**config.mk**
```make
export PLATFORM = asap7
export DESIGN_NAME = pipe_hazard_ctrl
export DESIGN_NICKNAME = d
export VERILOG_FILES = /design/src/rtl/pipe_hazard_ctrl.sv
export SDC_FILE = /design/constraint.sdc
export NUM_CORES = 1
export LEC_CHECK = 0
export BUFFER_PORTS_ARGS = -buffer_cell BUFx2_ASAP7_75t_R
export CAP_MARGIN = 20
export CORE_UTILIZATION = 35
export CORNER = WC
export DETAILED_ROUTE_END_ITERATION = 12
export HOLD_SLACK_MARGIN = 3.0
export PLACE_DENSITY = 0.71
export REMOVE_ABC_BUFFERS = 1
export SYNTH_ARGS = -nofsm -noshare
export SYNTH_HDL_FRONTEND = slang
export SYNTH_SLANG_ARGS = --single-unit
export TNS_END_PERCENT = 5
```
**constraint.sdc**
```tcl
# times in ps, capacitances in fF
create_clock -name clk -period 325 [get_ports clk]
set_clock_uncertainty 10 [all_clocks]
set_input_delay 65 -clock clk [delete_from_list [all_inputs] [get_ports clk]]
set_output_delay 65 -clock clk [all_outputs]
set_load 3 [all_outputs]
```
**src/rtl/pipe_hazard_ctrl.sv**
```systemverilog
// Stall/flush sequencer for the 5-stage pipeline, including redirect draining.
// Optional perf counters are enabled with PIPE_HAZARD_CTRL_PERF_EN.
module pipe_hazard_ctrl #(
  parameter int PC_W  = 64,
  parameter int REG_W = 5
) (
  input  logic             clk,
  input  logic             reset,
  input  logic             ifetch_req,
  input  logic             iresp_data_ok,
  input  logic             dmem_wait,
  input  logic             exe_busy,
  input  logic [REG_W-1:0] id_rs1,
  input  logic [REG_W-1:0] id_rs2,
  input  logic             id_use_rs1,
  input  logic             id_use_rs2,
  input  logic             ex_is_load,
  input  logic [REG_W-1:0] ex_rd,
  input  logic             ex_redirect,
  input  logic [PC_W-1:0]  ex_redirect_pc,
  output logic             stall_f,
  output logic             stall_d,
  output logic             stall_e,
  output logic             stall_m,
  output logic             flush_d,
  output logic             flush_e,
  output logic             redirect_valid,
  output logic [PC_W-1:0]  redirect_pc,
  output logic             drop_iresp,
  output logic             busy
`ifdef PIPE_HAZARD_CTRL_PERF_EN
  ,
  output logic [31:0]      perf_freeze_cyc,
  output logic [31:0]      perf_lu_stall,
  output logic [31:0]      perf_redirects
`endif
);

  typedef enum logic [1:0] {
    IDLE  = 2'd0,
    DRAIN = 2'd1,
    REDIR = 2'd2
  } state_t;

  state_t          state_reg, state_next;
  logic [PC_W-1:0] redirect_pc_reg;
  logic            freeze, iwait, lu;
  logic            accept, lu_stall;

  assign freeze = dmem_wait | exe_busy;
  assign iwait  = ifetch_req & ~iresp_data_ok;
  assign lu     = ex_is_load & (ex_rd != '0) &
                  ((id_use_rs1 & (id_rs1 == ex_rd)) | (id_use_rs2 & (id_rs2 == ex_rd)));

  always_ff @(posedge clk) begin
    if (reset) begin
      state_reg       <= IDLE;
      redirect_pc_reg <= '0;
    end else begin
      state_reg <= state_next;
      if (accept) redirect_pc_reg <= ex_redirect_pc;
    end
  end

  always_comb begin
    state_next     = state_reg;
    stall_f        = 1'b0;
    stall_d        = 1'b0;
    stall_e        = 1'b0;
    stall_m        = 1'b0;
    flush_d        = 1'b0;
    flush_e        = 1'b0;
    redirect_valid = 1'b0;
    drop_iresp     = 1'b0;
    busy           = 1'b0;
    accept         = 1'b0;
    lu_stall       = 1'b0;
    if (reset) begin
      flush_d    = 1'b1;
      flush_e    = 1'b1;
      state_next = IDLE;
    end else begin
      busy = (state_reg != IDLE);
      if (freeze) begin
        stall_f = 1'b1;
        stall_d = 1'b1;
        stall_e = 1'b1;
        stall_m = 1'b1;
        // The stale response can still arrive while the back-end is frozen.
        if (state_reg == DRAIN) begin
          drop_iresp = 1'b1;
          if (iresp_data_ok) state_next = REDIR;
        end
      end else begin
        unique case (state_reg)
          IDLE: begin
            if (ex_redirect) begin
              flush_d    = 1'b1;
              flush_e    = 1'b1;
              stall_f    = 1'b1;
              accept     = 1'b1;
              state_next = iwait ? DRAIN : REDIR;
            end else if (lu) begin
              stall_f  = 1'b1;
              stall_d  = 1'b1;
              flush_e  = 1'b1;
              lu_stall = 1'b1;
            end else if (iwait) begin
              stall_f = 1'b1;
              flush_d = 1'b1;
            end
          end
          DRAIN: begin
            stall_f    = 1'b1;
            flush_d    = 1'b1;
            drop_iresp = 1'b1;
            if (iresp_data_ok) state_next = REDIR;
          end
          REDIR: begin
            redirect_valid = 1'b1;
            flush_d        = 1'b1;
            state_next     = IDLE;
          end
          default: state_next = IDLE;
        endcase
      end
    end
  end

  assign redirect_pc = reset ? '0 : redirect_pc_reg;

`ifdef PIPE_HAZARD_CTRL_PERF_EN
  always_ff @(posedge clk) begin
    if (reset) begin
      perf_freeze_cyc <= '0;
      perf_lu_stall   <= '0;
      perf_redirects  <= '0;
    end else begin
      if (freeze)   perf_freeze_cyc <= perf_freeze_cyc + 32'd1;
      if (lu_stall) perf_lu_stall   <= perf_lu_stall + 32'd1;
      if (accept)   perf_redirects  <= perf_redirects + 32'd1;
    end
  end
`endif

endmodule

```
**asap7_excerpts/config.mk**
```make
# From asap7/config.mk (excerpt)
# A value set with ?= is a default, which the design's own settings replace.
export DONT_USE_CELLS          = *x1p*_ASAP7* *xp*_ASAP7*
export DONT_USE_CELLS          += SDF* ICG*
export IO_PLACER_H             ?= M4
export IO_PLACER_V             ?= M5
export MIN_ROUTING_LAYER       ?= M2
export MIN_CLK_ROUTING_LAYER   ?= M4
export MAX_ROUTING_LAYER       ?= M7
```
**asap7_excerpts/tech.lef**
```lef
# From asap7/lef/asap7_tech_1x_201209.lef (excerpt)
LAYER M1
  TYPE ROUTING ;
  DIRECTION VERTICAL ;
  PITCH 0.036 ;
  WIDTH 0.018 ;
END M1
LAYER M2
  TYPE ROUTING ;
  DIRECTION HORIZONTAL ;
  WIDTH 0.018 ;
  PITCH 0.045 0.036 ;
END M2
LAYER M3
  TYPE ROUTING ;
  DIRECTION VERTICAL ;
  PITCH 0.036 ;
  WIDTH 0.018 ;
END M3
LAYER M4
  TYPE ROUTING ;
  DIRECTION HORIZONTAL ;
  PITCH 0.048 ;
  WIDTH 0.024 ;
END M4
LAYER M5
  TYPE ROUTING ;
  DIRECTION VERTICAL ;
  PITCH 0.048 ;
  WIDTH 0.024 ;
END M5
LAYER M6
  TYPE ROUTING ;
  DIRECTION HORIZONTAL ;
  PITCH 0.064 ;
  WIDTH 0.032 ;
END M6
LAYER M7
  TYPE ROUTING ;
  DIRECTION VERTICAL ;
  PITCH 0.064 ;
  WIDTH 0.032 ;
  TYPE ROUTING ;
  DIRECTION VERTICAL ;
END M7
# From asap7/lef/asap7sc7p5t_28_R_1x_220121a.lef (excerpt)
SITE asap7sc7p5t
  CLASS CORE ;
  SIZE 0.054 BY 0.270 ;
END asap7sc7p5t
```
**asap7_excerpts/setRC.tcl**
```tcl
# From asap7/setRC.tcl (excerpt)
# kohm/um and fF/um, for estimates until the routed wires are extracted.
set_layer_rc -layer M2 -resistance 4.62311E-02 -capacitance 1.84542E-01
set_layer_rc -layer M3 -resistance 3.63251E-02 -capacitance 1.53955E-01
set_layer_rc -layer M4 -resistance 2.03083E-02 -capacitance 1.89434E-01
set_layer_rc -layer M5 -resistance 1.93005E-02 -capacitance 1.71593E-01
set_layer_rc -layer M6 -resistance 1.18619E-02 -capacitance 1.76146E-01
set_layer_rc -layer M7 -resistance 1.25311E-02 -capacitance 1.47030E-01
set_wire_rc -signal -resistance 3.23151E-02 -capacitance 1.73323E-01
set_wire_rc -clock -resistance 5.13971E-02 -capacitance 1.44549E-01
```
**asap7_excerpts/cells.lib**
```liberty
/* An excerpt, not the whole library; the values are those that the flow read. It holds, for a
   selection of cell families, the type with the most total area after synthesis (run 1). Some cells
   of the worst setup path after layout (run 1) are included. Delay tables are given for some arcs
   of that path, cut to the rows and columns near its slews and loads. Units and nominal conditions,
   the same in each file, are given once. Other cells, attributes and tables are omitted. */
/* asap7/lib/NLDM/asap7sc7p5t_AO_RVT_SS_nldm_211120.lib.gz */
library (asap7sc7p5t_AO_RVT_SS_nldm_211120) {
  delay_model : table_lookup;
  capacitive_load_unit (1,ff);
  leakage_power_unit : "1pW";
  time_unit : "1ps";
  voltage_unit : "1V";
  nom_temperature : 100;
  nom_voltage : 0.63;
  operating_conditions (PVT_0P63V_100C) {
    process : 1;
    temperature : 100;
    voltage : 0.63;
  }
  lu_table_template (delay_template_7x7_x1) {
    variable_1 : input_net_transition;
    variable_2 : total_output_net_capacitance;
  }
  cell (AO21x1_ASAP7_75t_R) {
    area : 0.08748;
    pin (Y) {
      direction : output;
      function : "(A1 * A2) + (B)";
      timing () {
        related_pin : "A1";
        timing_sense : positive_unate;
        timing_type : combinational;
        cell_rise (delay_template_7x7_x1) {
          index_1 ("20, 40");
          index_2 ("1.44, 2.88");
          values ( \
            "33.4025, 43.0214", \
            "37.8214, 47.4855" \
          );
        }
      }
    }
    pin (A1) {
      direction : input;
      capacitance : 0.514506;
      rise_capacitance : 0.514506;
      fall_capacitance : 0.50706;
    }
    pin (A2) {
      direction : input;
      capacitance : 0.528252;
      rise_capacitance : 0.528014;
      fall_capacitance : 0.528252;
    }
    pin (B) {
      direction : input;
      capacitance : 0.529141;
      rise_capacitance : 0.525341;
      fall_capacitance : 0.529141;
    }
  }
  cell (AO21x2_ASAP7_75t_R) {
    area : 0.10206;
    leakage_power () {
      value : 2239.41;
    }
    pin (Y) {
      direction : output;
      function : "(A1 * A2) + (B)";
    }
    pin (A1) {
      direction : input;
      capacitance : 0.514953;
      rise_capacitance : 0.514953;
      fall_capacitance : 0.508024;
    }
    pin (A2) {
      direction : input;
      capacitance : 0.529686;
      rise_capacitance : 0.529686;
      fall_capacitance : 0.529582;
    }
    pin (B) {
      direction : input;
      capacitance : 0.530288;
      rise_capacitance : 0.526534;
      fall_capacitance : 0.530288;
    }
  }
}
/* asap7/lib/NLDM/asap7sc7p5t_INVBUF_RVT_SS_nldm_220122.lib.gz */
library (asap7sc7p5t_INVBUF_RVT_SS_nldm_211120) {
  lu_table_template (delay_template_7x7_x1) {
    variable_1 : input_net_transition;
    variable_2 : total_output_net_capacitance;
  }
  cell (BUFx3_ASAP7_75t_R) {
    area : 0.08748;
    pin (Y) {
      direction : output;
      function : "A";
      timing () {
        related_pin : "A";
        timing_sense : positive_unate;
        timing_type : combinational;
        cell_rise (delay_template_7x7_x1) {
          index_1 ("20, 40");
          index_2 ("2.88, 5.76");
          values ( \
            "30.8771, 37.5719", \
            "37.6256, 44.2903" \
          );
        }
      }
    }
    pin (A) {
      direction : input;
      capacitance : 0.587707;
      rise_capacitance : 0.587656;
      fall_capacitance : 0.587707;
    }
  }
}
/* asap7/lib/NLDM/asap7sc7p5t_SEQ_RVT_SS_nldm_220123.lib */
library (asap7sc7p5t_SEQ_RVT_SS_nldm_220123) {
  lu_table_template (delay_template_7x7) {
    variable_1 : input_net_transition;
    variable_2 : total_output_net_capacitance;
  }
  cell (DFFHQNx1_ASAP7_75t_R) {
    area : 0.2916;
    leakage_power () {
      value : 3148.24;
    }
    pin (QN) {
      direction : output;
      function : "IQN";
      timing () {
        related_pin : "CLK";
        timing_sense : non_unate;
        timing_type : rising_edge;
        cell_rise (delay_template_7x7) {
          index_1 ("10, 20, 40");
          index_2 ("0.72, 1.44, 2.88");
          values ( \
            "70.7005, 78.3365, 90.8545", \
            "74.3807, 82.0118, 94.5251", \
            "81.1795, 88.81, 101.323" \
          );
        }
      }
    }
    pin (CLK) {
      direction : input;
      capacitance : 0.446638;
      rise_capacitance : 0.446567;
      fall_capacitance : 0.446638;
    }
    pin (D) {
      direction : input;
      capacitance : 0.524726;
      rise_capacitance : 0.524726;
      fall_capacitance : 0.518657;
    }
    ff (IQN,IQNN) {
      clocked_on : "CLK";
      next_state : "!D";
    }
  }
}
/* asap7/lib/NLDM/asap7sc7p5t_SIMPLE_RVT_SS_nldm_211120.lib.gz */
library (asap7sc7p5t_SIMPLE_RVT_SS_nldm_211120) {
  lu_table_template (delay_template_7x7_x1) {
    variable_1 : input_net_transition;
    variable_2 : total_output_net_capacitance;
  }
  cell (AND5x2_ASAP7_75t_R) {
    area : 0.2916;
    pin (Y) {
      direction : output;
      function : "(A * B * C * D * E)";
      timing () {
        related_pin : "B";
        timing_sense : positive_unate;
        timing_type : combinational;
        cell_rise (delay_template_7x7_x1) {
          index_1 ("20, 40");
          index_2 ("5.76, 11.52");
          values ( \
            "70.7819, 91.4716", \
            "75.5357, 96.221" \
          );
        }
      }
    }
    pin (A) {
      direction : input;
      capacitance : 0.930814;
      rise_capacitance : 0.92823;
      fall_capacitance : 0.930814;
    }
    pin (B) {
      direction : input;
      capacitance : 0.885103;
      rise_capacitance : 0.885103;
      fall_capacitance : 0.854227;
    }
    pin (C) {
      direction : input;
      capacitance : 0.912315;
      rise_capacitance : 0.912315;
      fall_capacitance : 0.880803;
    }
    pin (D) {
      direction : input;
      capacitance : 0.881985;
      rise_capacitance : 0.881985;
      fall_capacitance : 0.84316;
    }
    pin (E) {
      direction : input;
      capacitance : 0.86807;
      rise_capacitance : 0.86807;
      fall_capacitance : 0.830195;
    }
  }
  cell (OR3x1_ASAP7_75t_R) {
    area : 0.08748;
    leakage_power () {
      value : 1201.74;
    }
    pin (Y) {
      direction : output;
      function : "(A) + (B) + (C)";
    }
    pin (A) {
      direction : input;
      capacitance : 0.549179;
      rise_capacitance : 0.549179;
      fall_capacitance : 0.548439;
    }
    pin (B) {
      direction : input;
      capacitance : 0.510903;
      rise_capacitance : 0.504309;
      fall_capacitance : 0.510903;
    }
    pin (C) {
      direction : input;
      capacitance : 0.511424;
      rise_capacitance : 0.50249;
      fall_capacitance : 0.511424;
    }
  }
}
```
# --- After elaboration in Yosys (flattened, before gate mapping) ---
# Cells that the tools add are included.
word_totals:
  ff_bits: 66
  elab_cells: 60
op_classes:
  eq_ne: 6
  mux: 39
  bitwise_logic: 8
  reduce_logical: 5
ops:
  columns: ["cell", "n"]
  rows:
  - ["$mux 64", 1]
  - ["$mux 1", 30]
  - ["$eq 5x5->1", 2]
  - ["$mux 2", 5]
  - ["$and 1x1->1", 5]
  - ["$reduce_bool 5->1", 1]
  - ["$pmux 1 s2", 2]
  - ["$pmux 2 s2", 1]
  - ["$ne 3x3->1 const B", 1]
  - ["$eq 2x1->1 const B", 1]
  - ["$eq 2x2->1 const B", 1]
  - ["$logic_not 2->1", 1]
  - ["$ne 2x1->1 const B", 1]
  - ["$or 1x1->1", 2]
  - ["$reduce_and 2->1", 1]
  - ["$reduce_bool 2->1", 1]
  - ["$reduce_or 2->1", 1]
  - ["$not 1->1", 1]

# --- Longest topological paths before layout ---
# Gate-level depths: netlist (run 1).
depth:
  depth_word: 9
  ltp_mapped: 8

# --- Least setup slack after synthesis (run 1) ---
# Ideal clock, no wire load.
synth_timing:
  kind: "input -> output"
  from: "input port ex_rd[4]"
  to: "output port flush_d"
  arrival_time_ps: 293.4
  slack_ps: -43.4
  path_stages: 6
  path_cell_list: "OR4x1 -> OA21x2 -> AND5x1 -> AO21x1 -> BUFx3 -> AOI21x1"
synth_between:
  elab_chain_len: 9
  word_cells_on_any_way: 13
  cone_classes: "eq/ne: 2; mux: 5; bitwise: 5; reduce/logical: 1"
synth_rtl:
  columns: ["item", "line_no", "source"]
  rows:
  - ["start, declared", "18", "input logic [REG_W-1:0] ex_rd,"]
  - ["$eq 5x5->1", "53", "((id_use_rs1 & (id_rs1 == ex_rd)) | (id_use_rs2 & (id_rs2 == ex_rd)));"]
  - ["$and 1x1->1", "53", null]
  - ["$or 1x1->1", "53", null]
  - ["$and 1x1->1 (*)", "52", "assign lu = ex_is_load & (ex_rd != '0) &"]
  - ["$mux 1 (*)", "103", "end else if (lu) begin"]
  - ["$mux 1 (*)", "97", "if (ex_redirect) begin"]
  - ["$pmux 1 s2 (*)", "95", "unique case (state_reg)"]
  - ["$mux 1 (*)", "84", "if (freeze) begin"]
  - ["$mux 1 (*)", "78", "if (reset) begin"]
  - ["end, declared", "25", "output logic flush_d,"]
# Mark *: on every way between the ends. The rest lies on a longest branch, timed or not.

# --- Worst setup path after layout (run 1) ---
layout_timing:
  from: "register state_reg[1]"
  to: "output port flush_d"
layout_between:
  elab_chain_len: 5
  word_cells_on_any_way: 7
  cone_classes: "eq/ne: 2; mux: 3; reduce/logical: 2"
layout_rtl:
  columns: ["item", "line_no", "source"]
  rows:
  - ["start, declared", "45", "state_t state_reg, state_next;"]
  - ["start signal, assigned", "60", "state_reg <= state_next;"]
  - ["$eq 2x1->1 / $eq 2x2->1 (equally long branches)", "95", null]
  - ["$reduce_or 2->1 (no source line)", null, null]
  - ["$pmux 1 s2 (*)", "95", null]
  - ["$mux 1 (*)", "84", null]
  - ["$mux 1 (*)", "78", null]
# Marks and branches as above.

# --- The excerpt's cells in the synthesized netlist (run 1) ---
synth_cell_usage:
  columns: ["lib_cell", "n", "total_area_um2"]
  rows:
  - ["DFFHQNx1", 66, 19.246]
  - ["AO21x2", 60, 6.124]
  - ["OR3x1", 67, 5.861]
  - ["AO21x1", 12, 1.050]
  - ["AND5x2", 1, 0.292]
  - ["BUFx3", 2, 0.175]
  - ["other types (16)", 197, 17.496]
  - ["all cells", 405, 50.243]

# --- Cell delays on the worst setup path of the routed design (run 1) ---
# Loads are pin plus wire capacitance. Wire resistance can move a delay away from a plain table lookup.
layout_launch:
  kind: "register -> output"
  launch_clock_arrival_ps: 87.8
layout_arcs:
  columns: ["lib_cell", "arc", "edges", "wire_delay_in_ps", "in_slew_ps", "fanout", "output_load_fF", "cell_delay_ps"]
  rows:
  - ["DFFHQNx1", "CLK to QN", "rise to rise", 0.0, 29.1, 2, 1.31, 83.7]
  - ["BUFx3", "A to Y", "rise to rise", 0.1, 36.7, 4, 3.76, 38.3]
  - ["AND5x2", "B to Y", "rise to rise", 0.7, 25.1, 1, 1.00, 54.9]
  - ["AO21x1", "A1 to Y", "rise to rise", 0.2, 22.5, 2, 1.72, 35.7]
  - ["AOI21x1", "B to Y", "rise to fall", 0.1, 31.4, 1, 0.66, 16.7]
  - ["BUFx3", "A to Y", "fall to fall", 0.1, 16.7, 1, 3.36, 33.0]
layout_capture:
  arrival_time_ps: 351.8
  required_time_ps: 250.0
  slack_ps: -101.8

==> impl_metrics.csv, run 1 <==
group,metric,value,unit
routing,drt_iter0_drc,100,
timing,fmax,2340,MHz
synthesis,ys_ff_latch,66,
cells_and_area,diodes,0,
worst_setup_path,cp_top_family,"flip-flops",
die,start_util,35.4,%
place,dpl_cell_area,62.0,um^2
routing,m3WireLength,497,um
cells_and_area,final_cells,729,
power,cellLeakagePower,1.07,uW
global_route,grt_pass1_wl,1.79,mm
clock_network,clk_pin_slew,34,ps
worst_setup_path,cp_common_cell,"BUFx3",
cells_and_area,finalInstanceArea,70.9,um^2
cells_and_area,drive_above_1_share,54.6,%
job,drv_cap,0,
worst_setup_path,crit_slowest_cell,"DFFHQNx1",
synthesis,ys_warn_count,1,
global_route,grt_max_degree,48,
outcome,violations,"setup timing",
timing,layout_setup_ws,-102,ps
worst_setup_path,start_kind,"flip-flop",
worst_setup_path,slowest_delay,84,ps
timing,finalHoldViolCount,0,
synthesis,synth_cell_types,22,
worst_setup_path,r2r_end,"redirect_pc_reg[31]",
power,ir_drop,1.99,mV
routing,dr_wl_m4,145,um
power,powerDensity,6200,nW/um^2
routing,avgRoutedWirePerCell,1.52,um
timing,slew_headroom,76.3,%
worst_setup_path,reg2reg_from,"state_reg[0]",
cells_and_area,largest_reg_flops,64,
routing,drt_pre_antenna_iters,4,
worst_setup_path,r2r_slack,-62,ps
place,hpwl,821,um
outcome,outcome,"complete, but fails checks",
clock_network,h-tree-depth,3,
synthesis,synthCells,405,
timing,worst_pin_slew,75.9,ps
cells_and_area,fin_nets,726,
place,pre_cts_slack,-84.5,ps
global_route,grtUsageTotal,6.98,%
timing,slew_violations,0,
die,die_area,195,um^2
timing,rsz0062_at_grt,"true",
worst_setup_path,endpoint,"flush_d",
clock_network,numCtsBuffers,9,
timing,fin_crit_sh,131,%
synthesis,yosysMostFrequentCell,"INVx1",
synthesis,yosys-top-cells-count,"70 x INVx1, 67 x OR3x1, 66 x DFFHQNx1, 66 x NOR2x1, 60 x AO21x2",
synthesis,async_flop_share,0,%
routing,m2Wirelength,400,um
die,die_h,14.0,um
timing,setup_tns,-3727,ps
worst_setup_path,cp.arrival,352,ps
clock_network,cts_tree,"done",
worst_setup_path,crit_chain,"BUFx3, AND5x2, AO21x1, AOI21x1, BUFx3",
die,core-area,142,um^2
die,io_pins,162,
clock_network,clock_path_buffers,2,
power,power,440,uW
place,dp_cells,647,
synthesis,synth_seq_area_share,38.3,%
place,io_buffers,161,
worst_setup_path,crit_buf_inv,2,
min_path,hp-start,"ex_redirect_pc[17]",
worst_setup_path,path_depth,5,
die,rows,44,
die,die_w,14.0,um
synthesis,yosysTopAreaCell,"DFFHQNx1",
clock_network,clock_latency,88,ps
routing,drc,0,
global_route,grt_pass1_vias,4211,
worst_setup_path,critical_path_class,"flip-flop to output port",
routing,antenna_left,0,
routing,num_vias,4108,
global_route,grt-ovfl-total,0,
min_path,hold_path_class,"primary input to flip-flop",
synthesis,synthTopCellsByArea,"DFFHQNx1 38%, AO21x2 12%, OR3x1 12%",
synthesis,yosys.area.top_type_share,38.3,%
clock_network,cts_root_buf,"BUFx4",
routing,viasPerCell,5.64,
worst_setup_path,end_kind,"output port",
timing,fin_crit,427,ps
worst_setup_path,required,250,ps
cells_and_area,area_delta_synth_final,41.2,%
worst_setup_path,path_max_fanout,4,
timing,setup_viol,71,
clock_network,cts_num_sinks,66,
synthesis,ys.flop_type,"DFFHQNx1",
routing,wl,1.11,mm
worst_setup_path,startpoint,"state_reg[1]",
place,place.gp.congestion,0.557,
worst_setup_path,reg2regPathDepth,7,
synthesis,syn-cell-area,50.2,um^2
synthesis,syn_area_per_cell,0.124,um^2
==> worst min-delay path by stage <==
stage                               end  slack (ps)  cells after the start
floorplan                  state_reg[0]          46                      1
global placement    redirect_pc_reg[17]          94                      2
detailed placement  redirect_pc_reg[15]          94                      2
CTS                 redirect_pc_reg[17]          16                      3
global route        redirect_pc_reg[17]          13                      3
finish              redirect_pc_reg[17]          20                      3
==> cells by family after synthesis <==
family	Yosys count	share of synthesized area [%]
xor gates and xnor gates	10	3.19
AOI/OAI and AO/OA	80	16.0
DFF	66	38.3
and+or+nand+nor	146	26.1
buffers and inverters	103	16.4
==> power breakdown <==
part           switching [uW]  internal [uW]
Clock                    64.2           86.4
Sequential               4.80            199
Combinational            35.4           48.7
Total                     104            334
==> layout make-up <==
type	instances	area (um^2)
fillers	693	70.8
multi-input cells	236	23.1
repair buffers	253	20.9
flip-flops and latches	66	19.2
inverters	71	3.22
well taps	88	2.57
clock buffers	15	1.94
==> placed cells by master, fill, tap and decap left out <==
cell / instances
BUFx2: 182
BUFx6f: 7
INVx8: 1
AO21x2: 60
INVx2: 1
XNOR2x2: 10
BUFx4: 9
BUFx24: 1
AO32x1: 1
OR4x1: 1
OA21x2: 4
AOI21x1: 3
AND4x1: 3
BUFx4f: 2
OR3x1: 67
BUFx10: 2
NOR2x1: 65
AND2x2: 1
BUFx3: 60
NAND2x2: 1
AND5x2: 2
BUFx12f: 5
NAND2x1: 1
INVx1: 69
AND3x1: 3
NOR2x2: 2
DFFHQNx1: 66
AO21x1: 12
==> worst reg2reg max path: stages, from the launching register on <==
cell      delay (ps)
DFFHQNx1          89
BUFx2             39
BUFx3             26
AND5x2            50
BUFx12f           43
OR3x1             74
INVx1             14
AO21x2            23
==> per-layer routing <==
layer  share of wire [%]  up-vias  global-route usage, %
M1                     -     1744                      -
M2                    36     2039                   13.4
M3                    45      236                   12.9
M4                    13       89                   4.82
M5                   5.8        0                   3.24
M6                     0        0                      0
M7                     0        -                      0
==> per-stage QoR <==
stage	hold slack (ps)	util, %
after floorplan	46.3	-
after global placement	94.1	43.7
after detailed placement	93.7	43.7
after CTS	16.2	49.1
after global routing	13.1	50.0
final	19.6	50.0
==> what timing repair did <==
action | 4_1_cts | 5_1_grt
hold endpoints to repair | 64 | 0
pin swaps | 22 | 31
setup endpoints to repair | 98 | 137
hold buffers | 64 | 0
resized for setup | 25 | 56
setup buffers | 1 | 2
Note: power is estimated with default switching activity, not from simulation.
==> run 2, diff against run 1 <==
--- a/config.mk
+++ b/config.mk
@@ -13,6 +13,7 @@
 export HOLD_SLACK_MARGIN = 3.0
 export PLACE_DENSITY = 0.71
 export REMOVE_ABC_BUFFERS = 1
+export SKIP_LAST_GASP = 1
 export SYNTH_ARGS = -nofsm -noshare
 export SYNTH_HDL_FRONTEND = slang
 export SYNTH_SLANG_ARGS = --single-unit
==> run 2 against run 1 <==
Effect of this change: register-to-register slack worse by 11 ps; global-route usage about the same; fmax about the same; cell count is the same; count of clock-buffer cells in the layout is the same; sequential share of layout area is 0.64 points higher; setup slack got worse by 0.41 ps; non-clock buffer count is the same; critical path depth did not move; the flow still finishes with violations (setup timing); utilization fell by 1.2 points; cell area decreased by 2.3%.
==> impl_metrics.csv, run 2 (synthesis results as in run 1) <==
group,metric,value,unit
routing,avgRoutedWirePerCell,1.50,um
timing,rsz0062_at_grt,"true",
global_route,grt_pass1_wl,1.79,mm
worst_setup_path,crit_buf_inv,2,
die,rows,44,
global_route,grt_pass1_vias,4216,
routing,viasPerCell,5.59,
die,io_pins,162,
die,core-area,142,um^2
timing,fin_crit,427,ps
cells_and_area,diodes,0,
worst_setup_path,cp_top_family,"flip-flops",
timing,fin_crit_sh,131,%
die,start_util,35.4,%
power,ir_drop,1.98,mV
timing,hold_slack,19.5,ps
clock_network,h-tree-depth,3,
routing,drt_pre_antenna_iters,4,
routing,wl,1.10,mm
worst_setup_path,crit_chain,"BUFx3, AND5x2, AO21x1, AOI21x1, BUFx3",
clock_network,numCtsBuffers,9,
timing,slew_headroom,70.3,%
routing,antenna_left,0,
clock_network,clock_latency,88,ps
place,place.gp.congestion,0.557,
worst_setup_path,crit_slowest_cell,"DFFHQNx1",
place,dpl_cell_area,62.0,um^2
place,io_buffers,161,
routing,num_vias,4078,
timing,finalHoldViolCount,0,
global_route,grt-ovfl-total,0,
die,die_area,195,um^2
worst_setup_path,r2r_slack,-73,ps
worst_setup_path,end_kind,"output port",
outcome,outcome,"complete, but fails checks",
timing,fmax,2340,MHz
worst_setup_path,start_kind,"flip-flop",
timing,setup_viol,137,
job,drv_cap,0,
clock_network,clock_path_buffers,2,
clock_network,clk_pin_slew,33,ps
worst_setup_path,critical_path_class,"flip-flop to output port",
clock_network,cts_num_sinks,66,
cells_and_area,largest_reg_flops,64,
worst_setup_path,path_max_fanout,4,
timing,layout_setup_ws,-102,ps
worst_setup_path,cp.arrival,352,ps
routing,drt_iter0_drc,130,
worst_setup_path,slowest_delay,84,ps
min_path,hold_path_class,"primary input to flip-flop",
power,powerDensity,6290,nW/um^2
worst_setup_path,required,250,ps
die,die_h,14.0,um
power,cellLeakagePower,0.989,uW
cells_and_area,area_delta_synth_final,37.9,%
timing,worst_pin_slew,95.2,ps
cells_and_area,layout_commonest_cell,"BUFx2",
global_route,grtUsageTotal,6.99,%
power,power,436,uW
timing,slew_violations,0,
outcome,violations,"setup timing",
die,die_w,14.0,um
routing,drc,0,
cells_and_area,finalInstanceArea,69.3,um^2
cells_and_area,drive_above_1_share,54.4,%
global_route,grt_max_degree,48,
cells_and_area,fin_nets,726,
clock_network,cts_root_buf,"BUFx4",
clock_network,cts_tree,"done",
place,hpwl,821,um
cells_and_area,final_cell_mix,"237 x BUFx2, 69 x INVx1, 67 x OR3x1",
worst_setup_path,cp_common_cell,"BUFx3",
## run 2: changes by cell type in the layout (fill, tap and decap cells not counted), moves of 3 or more
cell     previous run  this run
BUFx12f             5         0
BUFx2             182       237
BUFx3              60         7
BUFx6f              7        10
## run 2: through the flow
stage / setup slack (ps) / instances / setup TNS, ps / util [%]
after floorplan: -224 / 373 / -14356 / -
after global placement: -82.8 / 647 / -3511 / 43.7
after detailed placement: -84.5 / 647 / -3628 / 43.7
after CTS: -109 / 727 / -3317 / 48.6
after global routing: -120 / 729 / -6917 / 48.9
final: -102 / 729 / -5280 / 48.9
## run 2: final timing paths
kind / from / end / depth (start not counted)
setup / recovery: state_reg[1] / flush_d / 5
hold / removal: ex_redirect_pc[17] / redirect_pc_reg[17] / 3
setup reg to reg: state_reg[0] / redirect_pc_reg[13] / 7
hold reg to reg: redirect_pc_reg[14] / redirect_pc_reg[14] / 3
## run 2: cell type report
cell class / count / area (um^2)
Sequential cell: 66 / 19.2
Clock buffer: 15 / 1.94
Timing Repair Buffer: 253 / 19.3
Tap cell: 88 / 2.57
Multi-Input combinational cell: 236 / 23.0
Inverter: 71 / 3.22
Fill cell: 704 / 72.5
## run 2: repair_timing
item                                    CTS  global route
pin swaps                                 2             2
resized for setup                         5             6
hold buffers                             64             0
cloned                                    0             0
endpoints found under the hold margin    64             0
setup buffers                             1             2
endpoints found under the setup margin   98           137
## run 2: per-layer routing
| layer | part of all wire (%) | vias to the layer above | wire [um] | track usage [%] |
|---|---|---|---|---|
| M7 | 0 | - | 0 | 0 |
| M2 | 36 | 2012 | 397 | 13.5 |
| M6 | 0 | 0 | 0 | 0 |
| M3 | 44 | 232 | 485 | 12.9 |
| M5 | 6.1 | 0 | 67 | 3.24 |
| M1 | - | 1744 | - | - |
| M4 | 13 | 90 | 146 | 4.84 |
## run 2: power breakdown
group | leakage (uW) | switching [uW] | internal (uW)
Sequential | 0.171 | 4.81 | 199
Combinational | 0.784 | 34.7 | 45.5
Clock | 0.0347 | 64.3 | 86.4
Total | 0.989 | 104 | 331
## run 2: worst reg2reg max path, stage delays in order, from the launching register on
cell,delay (ps)
DFFHQNx1,89
BUFx2,35
BUFx2,25
AND5x2,67
BUFx6f,61
OR3x1,58
INVx1,12
AO21x2,37
==> run 3, diff against run 2 <==
--- a/config.mk
+++ b/config.mk
@@ -7,11 +7,11 @@
 export LEC_CHECK = 0
 export BUFFER_PORTS_ARGS = -buffer_cell BUFx2_ASAP7_75t_R
 export CAP_MARGIN = 20
-export CORE_UTILIZATION = 35
+export CORE_UTILIZATION = 45
 export CORNER = WC
 export DETAILED_ROUTE_END_ITERATION = 12
 export HOLD_SLACK_MARGIN = 3.0
-export PLACE_DENSITY = 0.71
+export PLACE_DENSITY = 0.85
 export REMOVE_ABC_BUFFERS = 1
 export SKIP_LAST_GASP = 1
 export SYNTH_ARGS = -nofsm -noshare
==> run 3 against run 2 <==
Effect of this change: via count increased by 5.8%; clock power decreased by 11%; combinational power increased by 7.2%; the run still ends with setup timing unresolved; largest cell class unchanged; fmax decreased by 4.4%; sequential cell count unchanged; largest power group unchanged; power decreased by 2.8%; setup slack got worse by 20 ps; utilization increased by 17 points; sequential share of layout area decreased by 0.74 points; critical path depth unchanged.
==> impl_metrics.csv, run 3 (synthesis results as in run 1) <==
group,metric,value,unit
die,die_w,12.6,um
timing,fin_crit,447,ps
worst_setup_path,required,250,ps
worst_setup_path,critical_path_class,"flip-flop to output port",
cells_and_area,final_cells,746,
die,core-area,108,um^2
routing,num_vias,4316,
worst_setup_path,end_kind,"output port",
timing,slew_headroom,71.8,%
worst_setup_path,cp.arrival,372,ps
clock_network,numCtsBuffers,9,
routing,wl,1.19,mm
worst_setup_path,r2r_end,"redirect_pc_reg[24]",
power,cellLeakagePower,1.03,uW
die,start_util,46.5,%
routing,viasPerCell,5.79,
die,die_h,12.6,um
cells_and_area,drive_above_1_share,56.6,%
min_path,holdPathEnd,"redirect_pc_reg[51]",
routing,drt_pre_antenna_iters,4,
global_route,grt_pass1_vias,4191,
place,place.gp.congestion,0.552,
worst_setup_path,r2r_slack,-39,ps
global_route,grtUsageTotal,8.79,%
timing,layout_setup_ws,-122,ps
cells_and_area,diodes,0,
clock_network,cts_num_sinks,66,
clock_network,cts_tree,"done",
timing,setup_tns,-3534,ps
cells_and_area,finalInstanceArea,71.2,um^2
global_route,grt-ovfl-total,0,
timing,rsz0062_at_grt,"true",
timing,slew_violations,0,
min_path,hold_path_depth,3,
timing,worst_pin_slew,90.3,ps
place,io_buffers,161,
worst_setup_path,path_max_fanout,6,
place,dp_cells,635,
cells_and_area,fillers,525,
worst_setup_path,reg2regPathDepth,6,
cells_and_area,multiInputGateArea,23.0,um^2
timing,setup_viol,139,
clock_network,cts_root_buf,"BUFx2",
die,io_pins,162,
routing,drt_iter0_drc,126,
outcome,outcome,"complete, but fails checks",
routing,avgRoutedWirePerCell,1.59,um
place,dpl_cell_area,61.9,um^2
worst_setup_path,reg2reg_from,"state_reg[1]",
timing,hold_slack,14.0,ps
routing,antenna_left,0,
clock_network,h-tree-depth,3,
timing,finalHoldViolCount,0,
cells_and_area,fin_nets,754,
place,hpwl,801,um
cells_and_area,area_delta_synth_final,41.7,%
clock_network,clock_latency,94,ps
cells_and_area,largest_reg_flops,64,
routing,drc,0,
power,powerDensity,5950,nW/um^2
global_route,grt_max_degree,39,
timing,fmax,2240,MHz
power,ir_drop,4.28,mV
outcome,violations,"setup timing",
clock_network,clk_pin_slew,57,ps
die,die_area,158,um^2
cells_and_area,final-seq-area,19.2,um^2
min_path,hold_path_class,"primary input to flip-flop",
clock_network,clock_path_buffers,2,
cells_and_area,final_cell_mix,"264 x BUFx2, 68 x INVx1, 67 x OR3x1",
job,drv_cap,0,
worst_setup_path,start_kind,"flip-flop",
global_route,grt_pass1_wl,1.86,mm
cells_and_area,layout_commonest_cell,"BUFx2",
min_path,hp-start,"ex_redirect_pc[51]",
die,rows,38,
timing,fin_crit_sh,138,%
==> run 3: cell count changes in the layout (fill, tap and decap cells not counted), sizes merged <==
cell,delta
BUF,+24
INV,+5
==> run 3: final cells by class <==
cell class / instances / share of cell area [%]
clock inverter: 5 / 0.553
clock buffer: 11 / 1.82
sequential: 66 / 27.0
multi-input combinational: 236 / 32.3
inverter: 71 / 4.57
timing repair buffer: 281 / 30.6
tap: 76 / 3.11
==> run 3: worst max-delay path by stage <==
stage / depth (start not counted) / to / slack, ps / from
3_5_place_dp: 7 / stall_f / -88 / ex_rd[3]
3_3_place_gp: 7 / stall_f / -82 / ex_rd[3]
2_1_floorplan: 4 / redirect_pc_reg[0] / -224 / state_reg[1]
5_1_grt: 5 / flush_d / -138 / state_reg[0]
4_1_cts: 5 / flush_d / -121 / state_reg[1]
6_report: 5 / flush_d / -122 / state_reg[0]
==> run 3: repair_timing <==
action | in CTS | in global routing
endpoints found under the setup margin | 135 | 139
setup buffers | 7 | 2
hold endpoints to repair | 64 | 22
pin swaps | 5 | 1
gates resized for setup | 13 | 2
hold buffers | 64 | 22
==> run 3: metal layers <==
metal	up-vias	global-route usage [%]	routed length (um)
M5	0	4.17	76
M2	2116	18.0	409
M6	0	0	0
M7	-	0	0
M4	93	4.24	144
M1	1801	-	-
M3	306	16.8	557
==> run 3: where the power goes <==
group | leakage (uW) | internal (uW) | switching, uW
Sequential | 0.171 | 198 | 4.93
Combinational | 0.833 | 49.4 | 36.5
Clock | 0.0286 | 61.9 | 71.7
==> run 3: critical path, stage by stage (launching register included) <==
cell and delay [ps]:
DFFHQNx1 95, BUFx6f 37, AND5x2 54, AO21x1 36, AOI21x1 18, BUFx3 35
==> run 3: metrics by stage <==
step | setup WS, ps | total power [uW] | util [%]
2_1_floorplan | -224 | 245 | -
3_3_place_gp | -82.2 | 281 | 57.3
3_5_place_dp | -88.2 | 282 | 57.3
4_1_cts | -121 | 421 | 64.2
5_1_grt | -138 | 437 | 65.9
6_report | -122 | 424 | 65.9
